File: src/rtl/oled_spi_burst_ctrl.sv
// Purpose: write-only SPI master for an OLED panel: sends 0..MAXBYTES bytes MSB-first with a per-byte D/C line.
// Latency: per byte T_SETUP + 8*CLKDIV + T_HOLD + T_GAP cycles from accept to done; count 0 completes 1 cycle after accept.
// Backpressure: send_i is taken only while rdy_o=1 and ignored otherwise; the payload is latched on accept.
//
// Ports:
//   clk_i, rst_n_i          clock, asynchronous active-low reset
//   send_i                  transaction request (sampled only while rdy_o=1)
//   numbytes_i              byte count; values above MAXBYTES are clamped to MAXBYTES
//   cmd_i                   payload, byte k in [8k+7:8k], byte 0 is sent first
//   dcsel_i                 data/command flag per byte, bit k for byte k
//   rdy_o, done_o           idle/ready, one-cycle completion pulse
//   sclk_o, sdo_o, cs_n_o, dc_o   SPI clock, data, chip select, data/command line
//
// Macro OLED_SPI_BURST_CS_EN: when defined, cs_n_o stays low across all bytes of a
// transaction (CLKDIV idle cycles between bytes); otherwise every byte is framed on its own.
module oled_spi_burst_ctrl #(
    parameter int MAXBYTES = 4,
    parameter int CLKDIV   = 200,
    parameter int T_SETUP  = 200,
    parameter int T_HOLD   = 200,
    parameter int T_GAP    = 400,
    parameter bit CPOL     = 1'b0,
    parameter bit CPHA     = 1'b0
) (
    input  logic                            clk_i,
    input  logic                            rst_n_i,
    input  logic                            send_i,
    input  logic [$clog2(MAXBYTES+1)-1:0]   numbytes_i,
    input  logic [8*MAXBYTES-1:0]           cmd_i,
    input  logic [MAXBYTES-1:0]             dcsel_i,
    output logic                            rdy_o,
    output logic                            done_o,
    output logic                            sclk_o,
    output logic                            sdo_o,
    output logic                            cs_n_o,
    output logic                            dc_o
);

`ifdef OLED_SPI_BURST_CS_EN
    localparam bit BURST = 1'b1;
`else
    localparam bit BURST = 1'b0;
`endif

    localparam int NB_W = $clog2(MAXBYTES + 1);

    // Zero-length waits are treated as one cycle so the down-counters never underflow.
    localparam int TS_C = (T_SETUP < 1) ? 1 : T_SETUP;
    localparam int TH_C = (T_HOLD  < 1) ? 1 : T_HOLD;
    localparam int TG_C = (T_GAP   < 1) ? 1 : T_GAP;
    localparam int M_A  = (TS_C > TH_C) ? TS_C : TH_C;
    localparam int M_B  = (TG_C > CLKDIV) ? TG_C : CLKDIV;
    localparam int TMAX = (M_A > M_B) ? M_A : M_B;
    localparam int TW   = $clog2(TMAX + 1);
    localparam int DW   = $clog2(CLKDIV);

    localparam logic [TW-1:0] TS_LD = TW'(TS_C - 1);
    localparam logic [TW-1:0] TH_LD = TW'(TH_C - 1);
    localparam logic [TW-1:0] TG_LD = TW'(TG_C - 1);
    localparam logic [TW-1:0] CD_LD = TW'(CLKDIV - 1);
    localparam logic [DW-1:0] HALF_END = DW'(CLKDIV / 2 - 1);
    localparam logic [DW-1:0] FULL_END = DW'(CLKDIV - 1);

    typedef enum logic [2:0] {IDLE, SETUP, SHIFT, HOLD, GAP} state_t;

    state_t                  state_q;
    logic                    rdy_q, done_q, cs_n_q, sclk_q, sdo_q, dc_q;
    logic [TW-1:0]           tmr_q;
    logic [DW-1:0]           div_q;
    logic [2:0]              bit_q;
    logic [NB_W-1:0]         rem_q;     // bytes still to send, including the one in flight
    logic [8*MAXBYTES-1:0]   cmd_q;     // current byte always sits in [7:0]
    logic [MAXBYTES-1:0]     dcsel_q;   // current byte's flag always sits in bit 0
    logic [7:0]              sh_q;

    logic [NB_W-1:0]         nbytes_d;
    logic [MAXBYTES-1:0]     dcsel_d;

    always_comb begin
        nbytes_d = numbytes_i;
        if (numbytes_i > NB_W'(MAXBYTES)) begin
            nbytes_d = NB_W'(MAXBYTES);
        end
        dcsel_d = dcsel_q >> 1;
    end

    always_ff @(posedge clk_i or negedge rst_n_i) begin
        if (!rst_n_i) begin
            state_q <= IDLE;
            rdy_q   <= 1'b0;
            done_q  <= 1'b0;
            cs_n_q  <= 1'b1;
            sclk_q  <= CPOL;
            sdo_q   <= 1'b0;
            dc_q    <= 1'b0;
            tmr_q   <= '0;
            div_q   <= '0;
            bit_q   <= '0;
            rem_q   <= '0;
            cmd_q   <= '0;
            dcsel_q <= '0;
            sh_q    <= '0;
        end else begin
            done_q <= 1'b0;
            case (state_q)
                IDLE: begin
                    rdy_q <= 1'b1;
                    if (send_i && rdy_q) begin
                        rdy_q   <= 1'b0;
                        cmd_q   <= cmd_i;
                        dcsel_q <= dcsel_i;
                        rem_q   <= nbytes_d;
                        tmr_q   <= TS_LD;
                        state_q <= SETUP;
                        // An empty request passes through SETUP with cs_n kept high.
                        if (nbytes_d != '0) begin
                            cs_n_q <= 1'b0;
                            dc_q   <= dcsel_i[0];
                        end
                    end
                end
                SETUP: begin
                    if (rem_q == '0) begin
                        state_q <= IDLE;
                        done_q  <= 1'b1;
                        rdy_q   <= 1'b1;
                    end else if (tmr_q == '0) begin
                        state_q <= SHIFT;
                        div_q   <= '0;
                        bit_q   <= '0;
                        // Mode CPHA=0 presents bit 7 half a period before the first edge.
                        if (!CPHA) begin
                            sdo_q <= cmd_q[7];
                            sh_q  <= {cmd_q[6:0], 1'b0};
                        end else begin
                            sh_q  <= cmd_q[7:0];
                        end
                    end else begin
                        tmr_q <= tmr_q - TW'(1);
                    end
                end
                SHIFT: begin
                    div_q <= div_q + DW'(1);
                    if (div_q == HALF_END) begin
                        sclk_q <= ~CPOL;            // leading edge
                        if (CPHA) begin
                            sdo_q <= sh_q[7];
                            sh_q  <= {sh_q[6:0], 1'b0};
                        end
                    end
                    if (div_q == FULL_END) begin
                        div_q  <= '0;
                        sclk_q <= CPOL;             // trailing edge
                        if (bit_q == 3'd7) begin
                            rem_q <= rem_q - NB_W'(1);
                            if (BURST && (rem_q > NB_W'(1))) begin
                                // Next byte follows after CLKDIV idle cycles, cs_n held low.
                                cmd_q   <= cmd_q >> 8;
                                dcsel_q <= dcsel_d;
                                dc_q    <= dcsel_d[0];
                                tmr_q   <= CD_LD;
                                state_q <= SETUP;
                            end else begin
                                tmr_q   <= TH_LD;
                                state_q <= HOLD;
                            end
                        end else begin
                            bit_q <= bit_q + 3'd1;
                            if (!CPHA) begin
                                sdo_q <= sh_q[7];
                                sh_q  <= {sh_q[6:0], 1'b0};
                            end
                        end
                    end
                end
                HOLD: begin
                    if (tmr_q == '0) begin
                        cs_n_q  <= 1'b1;
                        sdo_q   <= 1'b0;
                        tmr_q   <= TG_LD;
                        state_q <= GAP;
                    end else begin
                        tmr_q <= tmr_q - TW'(1);
                    end
                end
                GAP: begin
                    if (tmr_q != '0) begin
                        tmr_q <= tmr_q - TW'(1);
                    end else if (rem_q != '0) begin
                        cmd_q   <= cmd_q >> 8;
                        dcsel_q <= dcsel_d;
                        dc_q    <= dcsel_d[0];
                        cs_n_q  <= 1'b0;
                        tmr_q   <= TS_LD;
                        state_q <= SETUP;
                    end else begin
                        state_q <= IDLE;
                        done_q  <= 1'b1;
                        rdy_q   <= 1'b1;
                    end
                end
                default: state_q <= IDLE;
            endcase
        end
    end

    assign rdy_o  = rdy_q;
    assign done_o = done_q;
    assign sclk_o = sclk_q;
    assign sdo_o  = sdo_q;
    assign cs_n_o = cs_n_q;
    assign dc_o   = dc_q;

endmodule

File: config.mk
export PLATFORM = asap7
export DESIGN_NAME = oled_spi_burst_ctrl
export DESIGN_NICKNAME = d
export VERILOG_FILES = /design/src/rtl/oled_spi_burst_ctrl.sv
export SDC_FILE = /design/constraint.sdc
export NUM_CORES = 1
export LEC_CHECK = 0
export BUFFER_PORTS_ARGS = -buffer_cell BUFx2_ASAP7_75t_R
export CAP_MARGIN = 15
export CORE_MARGIN = 1
export CORE_UTILIZATION = 35
export CORNER = TC
export DETAILED_ROUTE_END_ITERATION = 7
export GPL_TIMING_DRIVEN = 0
export PLACE_DENSITY = 0.59
export SYNTH_ARGS = -nofsm -noshare
export SYNTH_HDL_FRONTEND = slang
export SYNTH_SLANG_ARGS = --single-unit
File: constraint.sdc
# times in ps, capacitances in fF
create_clock -name clk_i -period 840 [get_ports clk_i]
set_input_delay 42 -clock clk_i [delete_from_list [all_inputs] [get_ports clk_i]]
set_output_delay 42 -clock clk_i [all_outputs]
set_load 3 [all_outputs]
### Word level (Yosys, flattened, before mapping)

Index checks and enable logic that the tools add are counted.

* register bits: 76
* input bits: 42
* output and inout bits: 6
* logic and storage cells: 140

* add/sub/neg operators: 4
* order comparisons: 1
* equality and inequality tests: 22
* muxes and demuxes: 73
* reductions and logical operators: 26

Operator list (number)
* $mux 32: 3
* $mux 9: 8
* $pmux 32 s2: 1
* $mux 8: 7
* $mux 3: 15
* $pmux 9 s5: 1
* $pmux 8 s2: 2
* $ne 2x2->1 const B: 13
* $mux 1: 24
* $reduce_and 6->1: 3
* $pmux 3 s5: 1
* $reduce_bool 3->1: 5
* $mux 4: 3
* $pmux 3 s2: 2
* $reduce_and 4->1: 3
* $reduce_and 5->1: 2
* $logic_not 9->1: 1
* $pmux 1 s3: 3
* $reduce_bool 9->1: 1
* $sub 9x1->9 const B: 1
* $add 8x1->8 const B: 1
* $eq 8x7->1 const B: 1
* $eq 8x8->1 const B: 1
* $pmux 4 s2: 1
* other kinds (15): 23

### Longest topological paths before layout

Gate-level depths: netlist of the first run.

* depth in word-level cells: 6
* depth in mapped cells: 7

### Least setup slack after synthesis of the first run

No wires, ideal clock.

* path type: flip-flop to flip-flop
* start: register div_q[1]
* end: register tmr_q[1]
* arrival: 273.5 ps
* data required time: 812.6 ps
* slack: 539.1 ps
* cell stages (with the launch flop): 8
* period minus slack after synthesis: 300.9 ps
* cell sequence: DFFASRHQNx1 > BUFx6f > OR3x1 > OR4x1 > AO221x1 > BUFx6f > OR4x1 > AOI22x1

* word-level cells in the longest chain between the ends: 3

Ends and longest elaborated chain
* start, declared: RTL line 69 `logic [DW-1:0] div_q;`
* start signal, assigned: RTL line 143 `div_q <= div_q + DW'(1);`
* $eq 8x8->1: RTL line 151 `if (div_q == FULL_END) begin`
* $ne 2x2->1 (no source line)
* $reduce_and 7->1 (no source line)
* end signal, assigned: RTL line 139 `tmr_q <= tmr_q - TW'(1);`
* end signal, assigned: RTL line 183 `tmr_q <= tmr_q - TW'(1);`
* end signal, assigned: RTL line 188 `tmr_q <= tmr_q - TW'(1);`
* end, declared: RTL line 68 `logic [TW-1:0] tmr_q;`

No other way between the ends.
A chain may end at the register's enable or synchronous reset.

### Final worst setup path of the first run

* start: register tmr_q[3]
* end: register cmd_q[19]

* word-level cells in the longest chain between the ends: 3

Ends and longest elaborated chain
* $reduce_bool 9->1: RTL line 187 `if (tmr_q != '0) begin`
* $ne 2x2->1 (no source line)
* $reduce_and 4->1 (no source line)
* end signal, assigned: RTL line 110 `cmd_q <= cmd_i;`
* end signal, assigned: RTL line 158 `cmd_q <= cmd_q >> 8;`
* end signal, assigned: RTL line 190 `cmd_q <= cmd_q >> 8;`
* end, declared: RTL line 72 `logic [8*MAXBYTES-1:0] cmd_q;`

No other way between the ends.

==> results.sh, run 1 <==
export IMPL_status="finished, final reports clean"
export IMPL_core_area_sq_um=178.6
export IMPL_cts_tree="done"
export IMPL_final_hold_viol_count=0
export IMPL_post_drt_wl_per_cell_microns=1.968
export IMPL_antennaDiodeCount=0
export IMPL_period_minus_slack_ps=330.0
export IMPL_h_tree_depth=3
export IMPL_timing_final_ws_setup_ps=510.0
export IMPL_syn_cell_area_sq_um=64.18
export IMPL_synth_seq_cells=74
export IMPL_synth_area_leaders="DFFASRHQNx1, AOI21x1, NAND2x1"
export IMPL_drc_errors=0
export IMPL_synthFlopType="DFFASRHQNx1"
export IMPL_power_density_nw_per_um2=1946
export IMPL_crit_required_ps=887
export IMPL_dpl_worst_slack_ps=509.6
export IMPL_die_h_microns=15.54
export IMPL_clk_pin_slew_ps=26
export IMPL_grt_max_degree=31
export IMPL_overflow=0
export IMPL_cts_resized=0
export IMPL_grt_pass1_vias=4367
export IMPL_vias=4742
export IMPL_finClkSkew_ps=4.289
export IMPL_finalSetupViolCount=0
export IMPL_critPathCaptureType="flop"
export IMPL_dieArea_sq_um=241.5
export IMPL_drtAntennaViolNets=0
export IMPL_synthTopCellsByCount="DFFASRHQNx1, NAND2x1, AOI21x1, INVx1, OA211x2"
export IMPL_crit_fanout=10
export IMPL_dp_cells=660
export IMPL_synth_top_cell_area_share_pct=43.71
export IMPL_cap_violations=0
export IMPL_reg2reg_from="tmr_q[3]"
export IMPL_hpwl_microns=995.6
export IMPL_drive_above_1_share_pct=30.56
export IMPL_die_width_microns=15.54
export IMPL_grt_usage_pct=6.973
export IMPL_first_pass_iters=3
export IMPL_rows=49
export IMPL_pin_count=48
export IMPL_worst_setup_path_type="flop to flop"
export IMPL_place_gp_congestion=0.5568
export IMPL_fmax_ghz=3.030
export IMPL_slew_viol_final=0
export IMPL_yosys_area_top_type="DFFASRHQNx1"
export IMPL_synth_cell_types=39
export IMPL_wl_mm=1.352
export IMPL_hp_class="input pin to flop"
export IMPL_area_growth_pct=19.85
export IMPL_ctsLongestPathBuffers=2
export IMPL_finalNonFillerCells=687
export IMPL_async_flop_share_pct=100.0
export IMPL_clock_latency_ps=65
export IMPL_ys_seq_area_share_pct=43.71
export IMPL_initial_core_util_pct=35.93
export IMPL_cp_arrival_ps=377
export IMPL_ctsRootBufferMaster="BUFx4"
export IMPL_yosysMostFrequentCell="DFFASRHQNx1"
export IMPL_first_iter_violations=106
export IMPL_rsz0062_at_grt="no"
export IMPL_cellLeakagePower_uw=0.06574
export IMPL_cts_setup_buffers=0
export IMPL_syn_avg_cell_area_sq_um=0.1459
export IMPL_synthCells=440
export IMPL_ys_warn_count=1
export IMPL_holdCritStartpoint="cmd_i[26]"
export IMPL_worst_setup_path_start_kind="flop"
export IMPL_worst_slew_pin_slew_ps=88.84
export IMPL_vias_per_cell=6.902
export IMPL_timing_setup_tns_ps=0
export IMPL_cts_inserted_buffers=9
export IMPL_place_port_buffers=47
export IMPL_grt_pass1_wl_mm=2.188
export IMPL_crit_start="tmr_q[3]"
export IMPL_numClockSinks=74
export IMPL_vdd_ir_drop_max_mv=0.9721
export IMPL_fin_crit_sh_pct=39.29
export IMPL_slew_headroom_pct=72.24
export IMPL_fin_nets=626
[critical path, stage by stage (launching register included)]
cell	delay [ps]
DFFASRHQNx1	77
AND5x2	51
NAND3x1	37
AOI22x1	42
BUFx2	44
OA211x2	42
AOI21x1	13
[cells in the final DEF, fill, tap and decap left out, types with 3 or more instances in the layout]
cell type,count
AND2x2,11
AND3x1,24
AND4x1,16
AO21x1,30
AO22x1,9
AO32x1,4
AOI211x1,3
AOI21x1,40
AOI22x1,4
BUFx2,82
BUFx3,3
BUFx4,9
BUFx6f,5
DFFASRHQNx1,74
INVx1,38
INVx4,3
NAND2x1,44
NAND3x1,3
NOR2x1,7
OA211x2,32
OA21x2,13
OA31x2,3
OAI21x1,8
OR2x2,4
OR3x1,13
OR4x1,6
OR5x1,6
TIEHIx1,74
[flip-flops by register name, summed over array words and instances (netlist names)]
register	flops
cmd_q	32
tmr_q	9
div_q	8
sh_q	7
bit_q	3
dcsel_q	3
rem_q	3
state_q	3
cs_n_o	1
dc_o	1
done_o	1
rdy_o	1
sclk_o	1
sdo_o	1
[area by class of cell]
type	instances	area, sq um
sequential	74	28.05
clock inverter	5	0.6561
inverter	38	1.662
multi-input combinational	295	31.64
buffer	32	2.785
timing repair buffer	60	4.870
tap	98	2.858
fill	900	101.7
clock buffer	11	1.166
tie	74	3.237
[worst paths after layout]
check | cells past startpoint | slack [ps] | end
worst min register to register | 1 | 56 | cmd_q[18]
min in group asynchronous | 3 | 16 | rdy_o
worst min-delay path | 3 | 11 | cmd_q[26]
worst max-delay path | 6 | 510 | cmd_q[19]
worst max register to register | 6 | 510 | cmd_q[19]
max in group asynchronous | 5 | 716 | cmd_q[13]
[per-stage QoR]
step	hold slack [ps]	utilization (%)	total power, uW	cell area, sq um
after CTS	0.3113	43.03	150.7	76.85
after floorplan	15.33	-	77.18	67.37
after global routing	6.512	43.07	155.0	76.92
after detailed placement	57.38	41.60	84.11	74.30
after global placement	56.15	41.24	83.27	73.66
final	11.13	43.07	149.7	76.92
[kinds of logic (layout without fill, tap and decap cells)]
kind of cell | count (synthesis) | after routing | share of synthesized area [%]
buf+inv | 70 | 146 | 6.929
other cells | 1 | 74 | 0.06815
simple gates | 141 | 141 | 21.31
xor+xnor | 3 | 3 | 0.7497
compound gates | 151 | 151 | 27.24
flops | 74 | 74 | 43.71
[metal layers]
layer | global-route usage (%) | up-vias | wire length [microns] | part of all wire [%]
M1 | - | 1796 | - | -
M5 | 1.461 | 0 | 25 | 1.8
M7 | 0 | - | 0 | 0
M2 | 16.70 | 2698 | 556 | 41
M4 | 2.732 | 19 | 121 | 8.9
M6 | 0 | 0 | 0 | 0
M3 | 13.28 | 229 | 648 | 48
[what timing repair did]
| action | CTS | global route |
|---|---|---|
| hold endpoints to repair | 25 | 4 |
| hold buffers | 10 | 1 |
| setup endpoints to repair | 0 | 0 |
[power by group]
part	leakage, uW	internal (uW)	total [uW]	switching (uW)
combinational	0.0510	4.32	10.8	6.41
clock	0.00191	27.4	67.1	39.7
sequential	0.0128	71.8	71.8	0.0168
Note: power is estimated with default switching activity, not from simulation.
==> run 2: changes to the inputs <==
ABC_AREA = 1   (was unset)
clock period = 340 ps   (was 840 ps; I/O delays follow)
==> run 2 against run 1 <==
Net effect:
- global-route usage about the same
- setup slack worse by 500 ps
- synthesized cell count up 14%
- critical endpoint is now sh_q[5]
- sequential cell count unchanged
- sequential power up 140%
- final cell count up 16%
- non-clock buffer count up 32
==> results.sh, run 2 <==
export IMPL_grt_usage_pct=6.930
export IMPL_die_width_microns=15.95
export IMPL_clock_latency_ps=64
export IMPL_syn_avg_cell_area_sq_um=0.1353
export IMPL_critPathTopFamily="simple AND/OR/NAND/NOR gates"
export IMPL_cts_tree="done"
export IMPL_cts_inserted_buffers=9
export IMPL_die_h_microns=15.95
export IMPL_cellLeakagePower_uw=0.07480
export IMPL_whs_path_depth=4
export IMPL_m2_length_microns=543
export IMPL_place_gp_congestion=0.5305
export IMPL_drtAntennaViolNets=0
export IMPL_grtUsagem4_pct=1.925
export IMPL_synthCells=503
export IMPL_seqCellArea_sq_um=28.05
export IMPL_finalSetupViolCount=0
export IMPL_syn_cell_area_sq_um=68.07
export IMPL_first_iter_violations=104
export IMPL_rsz0062_at_grt="no"
export IMPL_synth_seq_cells=74
export IMPL_core_area_sq_um=191.1
export IMPL_area_growth_pct=23.56
export IMPL_max_flop_register="cmd_q"
export IMPL_r2r_end="sh_q[5]"
export IMPL_post_drt_wl_per_cell_microns=1.698
export IMPL_finalNonFillerCells=796
export IMPL_slew_viol_final=0
export IMPL_ctsRootBufferMaster="BUFx4"
export IMPL_wl_mm=1.352
export IMPL_synth_area_leaders="DFFASRHQNx1, AO21x1, NOR2x1"
export IMPL_yosys_area_top_type="DFFASRHQNx1"
export IMPL_cts_resized=0
export IMPL_grt_pass1_vias=4704
export IMPL_hold_end="cmd_q[24]"
export IMPL_vias=4805
export IMPL_finClkSkew_ps=4.168
export IMPL_status="finished, final reports clean"
export IMPL_path_cells="NAND2x2 -> NOR2x2 -> NAND2x2 -> NOR2x1 -> AO21x1 -> AND2x2 -> BUFx6f -> OAI21x1"
export IMPL_grt_max_degree=28
export IMPL_crit_slowest_cell="DFFASRHQNx1"
export IMPL_hp_class="input pin to flop"
export IMPL_dp_cells=727
export IMPL_rows=51
export IMPL_initial_core_util_pct=35.62
export IMPL_cap_violations=0
export IMPL_numClockSinks=74
export IMPL_crit_buf_inv=1
export IMPL_ys_seq_area_share_pct=41.21
export IMPL_period_minus_slack_ps=326.2
export IMPL_vias_per_cell=6.036
export IMPL_synth_top_cell_area_share_pct=41.21
export IMPL_crit_top_cell="NAND2x2"
export IMPL_crit_fanout=10
export IMPL_m3_usage_pct=14.42
export IMPL_multiInputGateArea_sq_um=34.34
export IMPL_worst_setup_path_type="flop to flop"
export IMPL_slew_headroom_pct=66.92
export IMPL_wl_m4_microns=87
export IMPL_synth_cell_types=36
export IMPL_largest_reg_flops=32
export IMPL_wl_m3_microns=691
export IMPL_antennaDiodeCount=0
export IMPL_clk_pin_slew_ps=25
export IMPL_worst_slew_pin_slew_ps=105.9
export IMPL_pin_count=48
export IMPL_power_density_nw_per_um2=4678
export IMPL_busiest_layer="M2"
export IMPL_vdd_ir_drop_max_mv=1.601
export IMPL_fmax_ghz=3.066
export IMPL_h_tree_depth=3
export IMPL_fillCellCount=1010
export IMPL_reg_top3="cmd_q: 32 flops, tmr_q: 9 flops, div_q: 8 flops"
export IMPL_fin_crit_sh_pct=95.94
export IMPL_dieArea_sq_um=254.3
export IMPL_synthTopCellsByCount="DFFASRHQNx1, AO21x1, INVx1, NOR2x1, NAND2x1"
export IMPL_place_port_buffers=47
export IMPL_worst_setup_path_start_kind="flop"
export IMPL_cp_slowest_stage_delay_ps=81
export IMPL_first_pass_iters=3
export IMPL_fin_nets=731
export IMPL_yosysMostFrequentCell="DFFASRHQNx1"
export IMPL_layout_common_cells="BUFx2, DFFASRHQNx1, TIEHIx1"
export IMPL_synthFlopType="DFFASRHQNx1"
export IMPL_grt_pass1_wl_mm=2.225
export IMPL_ctsLongestPathBuffers=2
export IMPL_overflow=0
export IMPL_drc_errors=0
export IMPL_reg2reg_slack_ps=14
export IMPL_timing_setup_tns_ps=0
export IMPL_final_hold_viol_count=0
export IMPL_crit_required_ps=385
export IMPL_cp_arrival_ps=371
export IMPL_ys_warn_count=1
export IMPL_critPathCaptureType="flop"
export IMPL_hpwl_mm=1.005
export IMPL_holdCritStartpoint="cmd_i[24]"
export IMPL_drive_above_1_share_pct=29.83
export IMPL_async_flop_share_pct=100.0
export IMPL_final_common_cell="BUFx2"
export IMPL_reg2reg_depth=8
export IMPL_reg2reg_from="tmr_q[0]"
export IMPL_use_m2_pct=15.51
==> run 2: cells by family (layout without fill, tap and decap cells) <==
family                    Yosys count  after routing  share of synthesized area, %
and+or+nand+nor                   179            179                         26.24
xor gates and xnor gates            7              7                         1.649
AOI/OAI and AO/OA                 150            150                         22.55
buffers and inverters              92            210                         8.289
DFF                                74             74                         41.21
other                               1             74                       0.06425
==> run 2: area by class of cell <==
cell class | count | share of cell area, %
timing repair buffer | 102 | 9.516
inverter | 70 | 3.744
tie | 74 | 3.848
multi-input combinational | 336 | 40.82
buffer | 22 | 2.964
sequential | 74 | 33.35
tap | 102 | 3.536
clock buffer | 12 | 1.751
clock inverter | 4 | 0.4680
==> run 2: per-layer routing <==
layer | vias to the layer above | part of all wire [%]
M1 | 1915 | -
M2 | 2665 | 40
M3 | 199 | 51
M4 | 26 | 6.4
M5 | 0 | 2.2
M6 | 0 | 0
M7 | - | 0
==> run 2: power breakdown <==
part | internal, uW | switching (uW) | leakage (uW)
combinational | 16.9 | 17.2 | 0.0598
clock | 86.4 | 99.5 | 0.00234
sequential | 173 | 0 | 0.0126
==> run 2: what timing repair did <==
action                     in CTS  in global routing
hold endpoints to repair       59                  3
setup endpoints to repair       0                 19
setup buffers                   0                  1
hold buffers                   49                  3
==> run 2: worst register-to-register path, delay by kind of cell, from the launching register on <==
family | cells | stage delay, ps
simple gates | 5 | 143
flops | 1 | 81
compound gates | 2 | 61
buf+inv | 1 | 23
==> run 2: per-stage QoR <==
step                      power [uW]  utilization, %  hold slack [ps]  instance area, sq um  worst slack [ps]
after floorplan                187.1               -           -9.668                 71.27             32.38
after global placement         201.2           40.64            42.52                 77.67             7.044
after detailed placement       203.3           40.98            41.72                 78.31             4.603
after CTS                      395.6           43.82            1.302                 83.75            0.8793
after global routing           407.6           44.01           0.2770                 84.11            0.6575
final                          393.5           44.01            4.610                 84.11             13.80
==> run 2: how the worst max path moves through the flow <==
stage	from	endpoint	slack, ps	cells past startpoint
floorplan	state_q[1]	bit_q[2]	32	9
global placement	state_q[1]	sh_q[4]	7	8
detailed placement	state_q[1]	tmr_q[6]	5	9
CTS	state_q[1]	tmr_q[6]	0.9	9
global route	tmr_q[0]	cmd_q[21]	0.7	9
finish	tmr_q[0]	sh_q[5]	14	8
==> run 3: changes to the inputs <==
PLACE_DENSITY = 0.66   (was 0.59)
==> run 3 against run 2 <==
Net effect:
- wire length up 2.4%
- combinational power up 7.9%
- clock skew up 0.47 ps
- core utilization up 0.73 points
- critical path type unchanged
- fmax up 0.16%
- sequential cell count unchanged
- critical path depth unchanged
- total power down 2.4%
==> results.sh, run 3 (same netlist as run 2, synthesis figures left out) <==
export IMPL_status="finished, final reports clean"
export IMPL_vdd_ir_drop_max_mv=2.339
export IMPL_worst_slew_pin_slew_ps=85.39
export IMPL_wl_m4_microns=118
export IMPL_drtAntennaViolNets=0
export IMPL_fin_nets=749
export IMPL_wl_mm=1.385
export IMPL_clk_pin_slew_ps=26
export IMPL_grt_usage_pct=7.028
export IMPL_cellLeakagePower_uw=0.07641
export IMPL_grt_pass1_vias=4848
export IMPL_core_area_sq_um=191.1
export IMPL_reg_top3="cmd_q: 32 flops, tmr_q: 9 flops, div_q: 8 flops"
export IMPL_cp_arrival_ps=373
export IMPL_ctsRootBufferMaster="BUFx4"
export IMPL_clock_latency_ps=66
export IMPL_cts_tree="done"
export IMPL_finClkSkew_ps=4.643
export IMPL_hp_class="input pin to flop"
export IMPL_cp_slowest_stage_delay_ps=80
export IMPL_max_flop_register="cmd_q"
export IMPL_critPathCaptureType="flop"
export IMPL_placed_area_sq_um=78.31
export IMPL_m3_usage_pct=14.96
export IMPL_worst_setup_path_type="flop to flop"
export IMPL_pin_count=48
export IMPL_timing_setup_tns_ps=0
export IMPL_crit_buf_inv=1
export IMPL_largest_reg_flops=32
export IMPL_critPathTopFamily="simple AND/OR/NAND/NOR gates"
export IMPL_clkPwrFrac_pct=45.3
export IMPL_p_sw_uw=123.9
export IMPL_finalPower_uw=384.0
export IMPL_cts_inserted_buffers=9
export IMPL_first_pass_iters=4
export IMPL_crit_slowest_cell="DFFASRHQNx1"
export IMPL_place_gp_congestion=0.5322
export IMPL_crit_required_ps=387
export IMPL_crit_top_cell="NAND2x2"
export IMPL_p_int_uw=260.0
export IMPL_cap_violations=0
export IMPL_grtUsagem4_pct=2.556
export IMPL_path_cells="NAND2x2 -> NOR2x2 -> NAND2x2 -> NOR2x1 -> AO21x1 -> AND2x2 -> BUFx6f -> OAI21x1"
export IMPL_finalSetupViolCount=0
export IMPL_fillCellCount=966
export IMPL_die_width_microns=15.95
export IMPL_busiest_layer="M2"
export IMPL_numClockSinks=74
export IMPL_h_tree_depth=3
export IMPL_power_density_nw_per_um2=4491
export IMPL_drive_above_1_share_pct=31.60
export IMPL_m2_length_microns=517
export IMPL_die_h_microns=15.95
export IMPL_slew_viol_final=0
export IMPL_first_iter_violations=132
export IMPL_dieArea_sq_um=254.3
export IMPL_initial_core_util_pct=35.62
export IMPL_post_drt_wl_per_cell_microns=1.701
export IMPL_wl_m3_microns=724
export IMPL_cts_resized=0
export IMPL_use_m2_pct=14.97
export IMPL_seqCellArea_sq_um=28.05
export IMPL_multiInputGateArea_sq_um=34.34
export IMPL_antennaDiodeCount=0
export IMPL_overflow=0
export IMPL_crit_fanout=10
export IMPL_grt_pass1_wl_mm=2.271
export IMPL_seqPwrFrac_pct=45.1
export IMPL_grt_max_degree=30
export IMPL_fin_crit_sh_pct=95.79
export IMPL_hpwl_mm=1.007
export IMPL_drc_errors=0
export IMPL_fmax_ghz=3.070
export IMPL_layout_common_cells="BUFx2, DFFASRHQNx1, TIEHIx1"
export IMPL_period_minus_slack_ps=325.7
export IMPL_rows=51
export IMPL_pwr_share_comb_pct=9.6
export IMPL_area_growth_pct=25.62
export IMPL_rsz0062_at_grt="no"
export IMPL_place_port_buffers=47
export IMPL_final_common_cell="BUFx2"
export IMPL_sw_frac_of_total_pct=32.27
export IMPL_final_hold_viol_count=0
export IMPL_vias_per_cell=6.006
export IMPL_design_area_sq_um=85.51
export IMPL_ctsLongestPathBuffers=2
export IMPL_worst_setup_path_start_kind="flop"
export IMPL_slew_headroom_pct=73.31
export IMPL_vias=4889
==> run 3: cell count changes in the layout (fill, tap and decap cells not counted), sizes merged <==
cell | previous run | this run
BUF | 136 | 152
CKINVDC | 0 | 1
INV | 74 | 75
==> run 3: worst register-to-register path, stage by stage, from the launching register on <==
cell         delay [ps]
DFFASRHQNx1          80
NAND2x2              31
NOR2x2               27
NAND2x2              23
NOR2x1               30
AO21x1               46
AND2x2               31
BUFx6f               23
OAI21x1              16
==> run 3: timing repair <==
action,4_1_cts,5_1_grt
hold endpoints to repair,53,16
hold buffers,50,16
setup buffers,0,5
endpoints found under the setup margin,0,25
==> run 3: final timing paths <==
kind,from,end,slack (ps),depth (start not counted)
max reg2reg,tmr_q[0],sh_q[7],14,8
min in group asynchronous,rst_n_i,state_q[0],4,4
max,tmr_q[0],sh_q[7],14,8
max in group asynchronous,rst_n_i,cs_n_o,263,4
min reg2reg,sh_q[7],sh_q[7],58,1
min,dcsel_i[1],dcsel_q[1],4,4
==> run 3: layout make-up <==
cell class | count | share of cell area [%]
Buffer | 22 | 2.916
Clock buffer | 10 | 1.279
Clock inverter | 6 | 0.9378
Inverter | 70 | 3.683
Multi-Input combinational cell | 336 | 40.15
Sequential cell | 74 | 32.80
Tap cell | 102 | 3.478
Tie cell | 74 | 3.785
Timing Repair Buffer | 120 | 10.96
==> run 3: through the flow <==
| stage | setup WS, ps | hold slack (ps) | instances | utilization, % |
|---|---|---|---|---|
| global route | 3.155 | 0.01897 | 814 | 44.75 |
| CTS | 4.388 | 0.2068 | 793 | 43.88 |
| floorplan | 32.38 | -9.668 | 576 | - |
| global placement | 9.075 | 42.60 | 725 | 40.64 |
| detailed placement | 8.467 | 36.10 | 727 | 40.98 |
| finish | 14.32 | 3.779 | 814 | 44.75 |
==> run 3: power groups by stage <==
stage / combinational, uW / clock [uW] / sequential [uW]
final: 36.8 / 174 / 173
after global routing: 38.9 / 185 / 173
after CTS: 33.2 / 177 / 173
after detailed placement: 23.9 / 0 / 179
after global placement: 21.4 / 0 / 180
after floorplan: 7.65 / 0 / 179
==> run 3: metal layers <==
layer | vias up | part of all wire (%)
M1 | 1951 | -
M2 | 2715 | 37
M3 | 203 | 52
M4 | 20 | 8.5
M5 | 0 | 1.7
M6 | 0 | 0
M7 | - | 0
